$ cat config.mk
export PLATFORM = asap7
export DESIGN_NAME = apb_slave_regfile
export DESIGN_NICKNAME = d
export VERILOG_FILES = /design/src/rtl/apb_pkg.sv /design/src/rtl/apb_regfile_mem.sv /design/src/rtl/apb_slave_regfile.sv
export SDC_FILE = /design/constraint.sdc
export NUM_CORES = 1
export LEC_CHECK = 0
export BUFFER_PORTS_ARGS = -buffer_cell BUFx2_ASAP7_75t_R
export CAP_MARGIN = 20
export CORE_ASPECT_RATIO = 1.2
export CORE_UTILIZATION = 30
export CORNER = BC
export DETAILED_ROUTE_END_ITERATION = 12
export PLACE_DENSITY_LB_ADDON = 0.3
export SLEW_MARGIN = 20
export SYNTH_ARGS = -nofsm -noshare
export SYNTH_HDL_FRONTEND = slang
export SYNTH_SLANG_ARGS = --single-unit
$ cat constraint.sdc
# times in ps, capacitances in fF
create_clock -name pclk -period 300 [get_ports pclk]
set_input_delay 15 -clock pclk [delete_from_list [all_inputs] [get_ports pclk]]
set_output_delay 15 -clock pclk [all_outputs]
set_load 1 [all_outputs]
$ cat src/rtl/apb_pkg.sv
// Shared types and helpers for the APB slave register file.
package apb_pkg;

  localparam int CNT_W = 4;

  typedef enum logic {
    IDLE   = 1'b0,
    ACCESS = 1'b1
  } slave_state_e;

  function automatic int bytes_per_word(input int data_width);
    return data_width / 8;
  endfunction

  function automatic int offset_bits(input int data_width);
    return $clog2(data_width / 8);
  endfunction

endpackage

$ cat src/rtl/apb_regfile_mem.sv
// Word-addressed register storage: byte-strobed synchronous write,
// combinational read, synchronous clear on reset.
module apb_regfile_mem
  import apb_pkg::*;
#(
  parameter int DATA_WIDTH = 32,
  parameter int DEPTH      = 16,
  localparam int IDX_W     = (DEPTH > 1) ? $clog2(DEPTH) : 1,
  localparam int NB        = DATA_WIDTH / 8
) (
  input  logic                  clk,
  input  logic                  rst,
  input  logic                  we,
  input  logic [IDX_W-1:0]      waddr,
  input  logic [DATA_WIDTH-1:0] wdata,
  input  logic [NB-1:0]         wstrb,
  input  logic [IDX_W-1:0]      raddr,
  output logic [DATA_WIDTH-1:0] rdata
);

  logic [DATA_WIDTH-1:0] mem [DEPTH];

  always_ff @(posedge clk) begin
    if (rst) begin
      for (int i = 0; i < DEPTH; i++) begin
        mem[i] <= '0;
      end
    end else if (we) begin
      for (int b = 0; b < NB; b++) begin
        if (wstrb[b]) begin
          mem[waddr][8*b +: 8] <= wdata[8*b +: 8];
        end
      end
    end
  end

  assign rdata = mem[raddr];

endmodule

$ cat src/rtl/apb_slave_regfile.sv
// APB slave with a small register file and configurable wait states.
// Define APB_SLAVE_PROT_CHECK_EN to make register index 0 privileged (pprot[0]).
module apb_slave_regfile
  import apb_pkg::*;
#(
  parameter int DATA_WIDTH  = 32,
  parameter int ADDR_WIDTH  = 10,
  parameter int DEPTH       = 16,
  parameter int WAIT_CYCLES = 0
) (
  input  logic                    pclk,
  input  logic                    preset,
  input  logic                    psel,
  input  logic                    penable,
  input  logic                    pwrite,
  input  logic [ADDR_WIDTH-1:0]   paddr,
  input  logic [2:0]              pprot,
  input  logic [DATA_WIDTH-1:0]   pwdata,
  input  logic [DATA_WIDTH/8-1:0] pstrb,
  output logic [DATA_WIDTH-1:0]   prdata,
  output logic                    pready,
  output logic                    pslverr
);

  localparam int NB    = bytes_per_word(DATA_WIDTH);
  localparam int OFF   = offset_bits(DATA_WIDTH);
  localparam int IDX_W = (DEPTH > 1) ? $clog2(DEPTH) : 1;

  // Handshake: a transfer is captured when IDLE sees psel with penable low;
  // it completes in the ACCESS cycle where pready is high, and a drop of psel
  // during ACCESS abandons it without a response or register update.
  slave_state_e          state_q, state_d;
  logic [CNT_W-1:0]      cnt_q, cnt_d;
  logic                  capture;
  logic                  done;

  logic [ADDR_WIDTH-1:0] addr_q;
  logic                  write_q;
  logic [DATA_WIDTH-1:0] wdata_q;
  logic [NB-1:0]         strb_q;
  logic [2:0]            prot_q;

  always_ff @(posedge pclk) begin
    if (preset) begin
      state_q <= IDLE;
      cnt_q   <= '0;
      addr_q  <= '0;
      write_q <= 1'b0;
      wdata_q <= '0;
      strb_q  <= '0;
      prot_q  <= '0;
    end else begin
      state_q <= state_d;
      cnt_q   <= cnt_d;
      if (capture) begin
        addr_q  <= paddr;
        write_q <= pwrite;
        wdata_q <= pwdata;
        strb_q  <= pstrb;
        prot_q  <= pprot;
      end
    end
  end

  always_comb begin
    state_d = state_q;
    cnt_d   = cnt_q;
    capture = 1'b0;
    done    = 1'b0;
    case (state_q)
      IDLE: begin
        if (psel && !penable) begin
          capture = 1'b1;
          cnt_d   = CNT_W'(WAIT_CYCLES);
          state_d = ACCESS;
        end
      end
      ACCESS: begin
        if (!psel) begin
          state_d = IDLE;
        end else if (cnt_q != '0) begin
          cnt_d = cnt_q - 1'b1;
        end else begin
          done    = 1'b1;
          state_d = IDLE;
        end
      end
      default: state_d = IDLE;
    endcase
  end

  // Decode works on the captured address so bus changes after setup are ignored.
  logic [ADDR_WIDTH-1:0] idx;
  logic                  misalign;
  logic                  range_err;
  logic                  prot_err;
  logic                  err;
  logic                  unused_prot;

  assign idx       = addr_q >> OFF;
  assign range_err = ({1'b0, idx} >= (ADDR_WIDTH+1)'(DEPTH));

  generate
    if (OFF > 0) begin : g_align
      assign misalign = |addr_q[OFF-1:0];
    end else begin : g_no_align
      assign misalign = 1'b0;
    end
  endgenerate

`ifdef APB_SLAVE_PROT_CHECK_EN
  assign prot_err    = (idx == '0) && !prot_q[0];
  assign unused_prot = ^prot_q[2:1];
`else
  assign prot_err    = 1'b0;
  assign unused_prot = ^prot_q;
`endif

  assign err = misalign | range_err | prot_err;

  logic                  mem_we;
  logic [DATA_WIDTH-1:0] mem_rdata;

  assign mem_we = done && write_q && !err;

  apb_regfile_mem #(
    .DATA_WIDTH (DATA_WIDTH),
    .DEPTH      (DEPTH)
  ) u_mem (
    .clk   (pclk),
    .rst   (preset),
    .we    (mem_we),
    .waddr (idx[IDX_W-1:0]),
    .wdata (wdata_q),
    .wstrb (strb_q),
    .raddr (idx[IDX_W-1:0]),
    .rdata (mem_rdata)
  );

  assign pready  = done;
  assign pslverr = done && err;
  assign prdata  = (done && !write_q && !err) ? mem_rdata : '0;

endmodule

# Yosys cells after proc, flatten, opt, wreduce, memory -nomap -nowiden
# Memories as Yosys holds them, arrays and structs flattened. A register that Yosys moved wholly into a read port is not among the register bits.
# Index checks and enable logic that the tools add are counted.
# Widths: inputs -> output; s select.
# op_classes
add_sub_neg	1
order_cmp	1
eq_ne	3
n_mux	36
bitwise	2
reduce_logical	13
# op_table
operator	count
$mux 32	2
$reduce_or 32->1	1
$mux 4	7
$mux 1	25
$ge 8x5->1 const B	1
$pmux 4 s2	1
$logic_and 1x1->1	6
$ne 2x2->1 const B	2
$reduce_bool 4->1	1
$sub 4x1->4 const B	1
$logic_not 1->1	3
$reduce_and 3->1	1
$ne 2x1->1 const B	1
$pmux 1 s2	1
$reduce_or 2->1	1
$not 1->1	1
$or 1x1->1	1
# word_totals
ff_bits	52
mem_bits_rw	512
input_bits	54
output_inout_bits	34
wordCells	63
mem_count	1
# memory_table
name	depth	width	read_ports	rd_clocked_by_memory_dff	write_ports	line	rtl
u_mem.mem	16	32	1	1	16	apb_regfile_mem.sv:21	logic [DATA_WIDTH-1:0] mem [DEPTH];

# Longest topological paths before layout
# Gate-level depths: netlist of run 1.
# logic_depth
word_depth	11
mapped_depth	7
depth_no_buf	5

# By module
# Synthesis of run 1 repeated with hierarchy kept, for this count alone.
# hier_totals
cells_unflattened	3470
hier_area_um2	428.142
# modules_own_cells
module	instances	cells_per_inst	area_each_um2	seq_area_each_um2
apb_regfile_mem	1	3199	393.354	149.299
apb_slave_regfile	1	271	34.788	15.163

# Least setup slack after synthesis of run 1
# Ideal clock, no wire load.
# synth_timing
path_kind	register -> output
startpoint	register with a tool-made name
endpoint	output port prdata[11]
arrival_time_ps	184.0
required_ps	285.0
path_slack_ps	101.0
path_stages_with_launch	8
path_buffers	3
path_cell_list	DFFHQNx1 -> INVx1 -> BUFx3 -> BUFx2 -> BUFx2 -> AO21x1 -> AOI211x1 -> OA211x2
# synth_rtl
element	line	rtl
end, declared	apb_slave_regfile.sv:20	output logic [DATA_WIDTH-1:0] prdata,

==> results of run 1 <==
## placed cells by master, fill, tap and decap left out, types with 3 or more instances in the layout
master,instances
AND2x2,104
AND2x4,7
AND3x1,10
AND4x1,18
AND4x2,54
AO21x1,96
AO221x1,32
AOI211x1,96
BUFx10,4
BUFx12,3
BUFx12f,8
BUFx16f,32
BUFx2,312
BUFx3,66
BUFx4f,16
BUFx6f,25
BUFx8,6
DFFHQNx1,565
INVx1,13
NAND2x1,59
NOR2x1,7
OA211x2,175
OAI21x1,577
OR2x2,166
OR3x1,615
## cell families after synthesis
group                     Yosys count
AOI/OAI and AO/OA                 978
and+or+nand+nor                  1045
xor gates and xnor gates            1
buffers and inverters             350
DFF                               568
## flip-flops by register name, indices dropped and copies added (netlist names), named ones only
register and count:
state_q 1, write_q 1, addr_q 10, strb_q 4
cnt_q 4, u_mem.mem 512, wdata_q 32
## layout make-up
class	count	share of cell area (%)
clock buffer	53	2.73
clock inverter	1	0.0499
inverter	16	0.186
multi-input combinational	2024	48.3
sequential	568	37.8
tap	371	2.47
timing repair buffer	420	8.45
## power groups by stage
| stage | combinational [mW] | clock (mW) | sequential, mW |
|---|---|---|---|
| 2_1_floorplan | 0.537 | 0 | 2.98 |
| 3_3_place_gp | 0.591 | 0 | 3.02 |
| 3_5_place_dp | 0.591 | 0 | 3.02 |
| 4_1_cts | 0.677 | 2.16 | 2.93 |
| 5_1_grt | 0.726 | 2.23 | 2.92 |
| 6_report | 0.703 | 2.14 | 2.92 |
## how the worst max path moves through the flow
stage | slack [ps] | to | start
global placement | 47 | u_mem.mem[14][22]$_SDFFCE_PN0P_ | cnt_q[2]$_SDFFE_PP0P_
global route | -41 | prdata[28] | flip-flop
CTS | -36 | prdata[7] | flip-flop
detailed placement | 46 | u_mem.mem[14][19]$_SDFFCE_PN0P_ | cnt_q[2]$_SDFFE_PP0P_
floorplan | 101 | prdata[11] | flip-flop
finish | -33 | prdata[5] | flip-flop
## worst min-delay path, delay by kind of cell
kind                   cells  cell delay, ps
buffers and inverters      6              71
AO/OA/AOI/OAI              1              21
## per-layer routing
layer  share of wire, %  GRT usage [%]
M6                    0              0
M7                0.026              0
M5                  1.5           1.11
M2                   39           20.5
M3                   51           18.3
M4                  8.4           1.84
## per-stage QoR
stage               area, sq um  total power, mW  hold WS (ps)  std cells  TNS [ps]
detailed placement          403             3.62          35.8       3143         0
finish                      439             5.77          7.25       3453      -797
CTS                         436             5.76         0.194       3443     -1016
global route                439             5.88          2.50       3453     -1181
global placement            403             3.61          37.4       3143         0
floorplan                   404             3.52          26.1       2942         0
## timing repair
action | in CTS | in global routing
setup endpoints to repair | 33 | 33
hold buffers | 243 | 0
hold endpoints to repair | 118 | 0
gates resized for setup | 53 | 46
cloned | 1 | 8
pin swaps | 6 | 40
setup buffers | 2 | 4
==> flow_summary.toml, run 1 <==
[power_and_ir_drop]
p_switching_mw = 1.51
switching_share_pct = 26.2
vdd_ir_drop_max_mv = 6.44
p_seq_share_pct = 50.7
power_density_nw_per_um2 = 13200
pwr-share-clk_pct = 37.1
intPower_mw = 4.25
leakage_nw = 278
comb_power_share_pct = 12.2

[synth]
synth_cells = 2942
synth_common_cells = "OR3x1 (616), OAI21x1 (577), DFFHQNx1 (568)"
async_flop_share_pct = 0
synth_nets = 2996
netlist.top_cell.by_area = "DFFHQNx1"
synth_comb_area_leader = "compound AO/OA/AOI/OAI gates"
synth-compound-area-share_pct = 29.1
yosysMostFrequentCell = "OR3x1"
ys_warn_count = 1
ys.flop_type = "DFFHQNx1"
synth.cell_area_sq_um = 404
yosys.area_share.adder_pct = 0
avgSynthCellArea_sq_um = 0.137
ys_ff_latch = 568
yosys.area_share.simple_pct = 23.1
synth_top_area_share_pct = 41.0
synth-seq-area-share_pct = 41.0
ys_types = 25
ys_top_cells_by_area = "DFFHQNx1 (41%), OAI21x1 (17%), OR3x1 (13%)"
synthXorXnorAreaFrac_pct = 0.0397

[worst_hold_path]
min-delay-start = "pwdata[16]"
hp-class = "primary input to flip-flop"
min_to = "wdata_q[16]$_SDFFE_PP0P_"
whs_path_depth = 7

[critical_path]
required_ps = 285
slowest_stage = "DFFHQNx3"
cp_num_buf_inv = 3
path_cells = "BUFx12f, BUFx16f, OR2x2, OA211x2, AOI211x1, OR3x1, OA211x2, BUFx3"
reg2reg_to = "u_mem.mem[2][18]$_SDFFCE_PN0P_"
slowest_delay_ps = 61
crit_family = "compound AO/OA/AOI/OAI gates"
worstPathMaxFanout = 26
worst-setup-path-type = "flip-flop to output pin"
worstPathArrival_ps = 318
critPathCaptureType = "output pin"
rrSetupSlack_ps = 32
cp_common_cell = "OA211x2"
timing.rr.start = "cnt_q[2]$_SDFFE_PP0P_"
crit_path_start_kind = "flip-flop"
cp.depth = 8
reg2reg_depth = 6

[grt]
grt_usage_pct = 8.63
grt-ovfl-total = 0
grt_pass1_wl_um = 16100
grt_max_degree = 90
grt_pass1_vias = 25400

[run_status]
failed_checks = "setup timing"
status = "complete, but fails checks"

[cts]
clock_path_buffers = 3
cts_made_buffers = 30
clockRootBuffer = "BUFx8"
htree_levels = 1
clkTransAtPathRegs_ps = 21
clock-sinks = 568
cts_tree = "built"
insertion_delay_ps = 84

[die]
die_y_um = 42.2
die_x_um = 35.5
core_area_sq_um = 1340
rows = 148
start_util_pct = 30.2
die_area_sq_um = 1500
io_pins = 88

[cells_and_area]
num_antenna_cells = 0
area_growth_pct = 8.47
multiInputGateArea_sq_um = 212
final-seq-area_sq_um = 166
fin_nets = 3114
utilization_pct = 32.8
fill_cells = 5941
drive_gt1_share_pct = 32.2

[route]
post_drt_wl_per_cell_um = 3.31
vias = 29500
wl_m4_um = 962
drc = 0
drt-total-wl_um = 11400
m2_length_um = 4490
drtPass1Iterations = 4
drt_iter0_drc = 757
ant_nets = 0
viasPerCell = 8.54
wl_m3_um = 5810

[placed_design]
dp_hpwl_um = 6980
place_ws_ps = 46.4
io_buffers = 84
finalWeightedCongestion = 0.564

[timing]
finalHoldViolations = 0
rsz0062_at_grt = "true"
fmax_mhz = 3000
fin_crit_sh_pct = 111
clock_skew_ps = 10.8
min_period_ps = 333
relSlewSlack_pct = 39.2
worst_slack_ps = -33.3
setup_viol = 32
worstMarginPinSlew_ps = 194
slew_violations = 0

[flow_run]
maxCapViolations = 0
No activity file was read; power rests on OpenSTA's default activity.
==> inputs of run 2 (changes only) <==
- CORE_ASPECT_RATIO: 1.2 -> default
==> flow_summary.toml, run 2 (same netlist as run 1, synthesis figures left out) <==
[run_status]
status = "complete, but fails checks"
failed_checks = "slew limit, setup timing"

[timing]
setup_viol = 32
relSlewSlack_pct = -16.6
fin_crit_sh_pct = 112
slew_violations = 48
worstMarginPinSlew_ps = 373
timing.hold.ws_ps = 4.31
worst_slack_ps = -36.8
min_period_ps = 337
finalHoldViolations = 0
fmax_mhz = 2970
clock_skew_ps = 11.9
rsz0062_at_grt = "true"

[route]
viasPerCell = 8.69
vias = 29800
drtPass1Iterations = 4
drt-total-wl_um = 11600
post_drt_wl_per_cell_um = 3.37
ant_nets = 0
drc = 0
drt_iter0_drc = 722

[cts]
clkTransAtPathRegs_ps = 23
clockRootBuffer = "BUFx8"
cts_made_buffers = 31
clock_path_buffers = 3
htree_levels = 1
insertion_delay_ps = 84
cts_tree = "built"
clock-sinks = 568

[grt]
grt-ovfl-total = 0
grt_usage_pct = 8.88
grt_pass1_vias = 25600
grt_pass1_wl_um = 16300
grt_max_degree = 130

[placed_design]
finalWeightedCongestion = 0.567
io_buffers = 84
dp_hpwl_um = 6960

[die]
die_x_um = 38.7
die_y_um = 38.7
io_pins = 88
start_util_pct = 30.3
core_area_sq_um = 1340
die_area_sq_um = 1500
rows = 135

[critical_path]
crit_path_start_kind = "flip-flop"
worstPathArrival_ps = 322
worstPathMaxFanout = 20
required_ps = 285
critPathCaptureType = "output pin"
worst-setup-path-type = "flip-flop to output pin"
timing.rr.start = "addr_q[1]$_SDFFE_PP0P_"

[cells_and_area]
final_cell_mix = "OR3x1 (615), OAI21x1 (577), DFFHQNx1 (565)"
area_growth_pct = 9.23
top_regs = "u_mem.mem (512), wdata_q (32), addr_q (10)"
fill_cells = 5804
largest-register = "u_mem.mem"
utilization_pct = 33.0
num_antenna_cells = 0
layout_commonest_cell = "OR3x1"
fin_nets = 3123
drive_gt1_share_pct = 32.4
largest_register_ffs = 512

[flow_run]
maxCapViolations = 0

[power_and_ir_drop]
power_density_nw_per_um2 = 13600
vdd_ir_drop_max_mv = 6.77
leakage_nw = 283

[worst_hold_path]
hp-class = "primary input to flip-flop"
min-delay-start = "paddr[5]"
==> run 2: changes by cell type in the layout (fill, tap and decap cells not counted), sizes merged <==
cell / change
INV: +7
BUF: +4
==> run 2: path summary, 6_finish.rpt <==
kind | endpoint | slack (ps) | depth (start not counted)
worst max-delay path | prdata[15] | -37 | 9
worst min-delay path | flip-flop | 4 | 6
worst max register to register | u_mem.mem[12][12]$_SDFFCE_PN0P_ | 19 | 6
worst min register to register | u_mem.mem[8][4]$_SDFFCE_PN0P_ | 42 | 2
==> run 2: worst max-delay path, stage by stage (launching register included) <==
cell,delay [ps]
DFFHQNx3,56
BUFx6f,17
BUFx6f,14
BUFx10,22
AND2x2,17
AO21x1,12
AOI211x1,17
OR3x1,29
OA211x2,31
BUFx2,15
==> run 2: area by class of cell <==
cell class	instances	area (sq um)	area share (%)
clock buffer	49	13.1	2.97
multi-input combinational	2024	212	47.9
timing repair buffer	428	39.6	8.97
tap	338	9.86	2.23
clock inverter	8	0.860	0.195
sequential	568	166	37.5
inverter	16	0.773	0.175
==> run 2: report_power, final <==
| group | switching [mW] | internal, mW |
|---|---|---|
| sequential | 0.0698 | 2.87 |
| clock | 1.08 | 1.26 |
| combinational | 0.407 | 0.298 |
==> run 2: what timing repair did <==
action / CTS / global route
endpoints found under the hold margin: 80 / 0
gates resized for setup: 59 / 48
hold buffers: 242 / 0
setup buffers: 15 / 3
pin swaps: 23 / 48
gates cloned: 12 / 4
endpoints found under the setup margin: 32 / 33
==> run 2: per-stage QoR <==
step                std cells  worst slack [ps]  setup TNS [ps]  instance area, sq um  total power, mW
global route             3431             -46.7           -1249                   442             6.11
global placement         3098              43.1               0                   402             3.61
floorplan                2942               101               0                   404             3.52
finish                   3431             -36.8            -890                   442             5.99
detailed placement       3098              41.8               0                   402             3.61
CTS                      3424             -39.2           -1107                   439             5.99
==> run 2: per-layer routing <==
layer	vias up	global-route usage, %	share of wire, %	routed length (um)
M7	-	0	0	0
M6	0	0.0827	0.095	11
M5	3	0.832	1.0	118
M4	112	2.59	10	1180
M2	17200	22.5	42	4810
M3	1691	17.3	47	5430
M1	10800	-	-	-
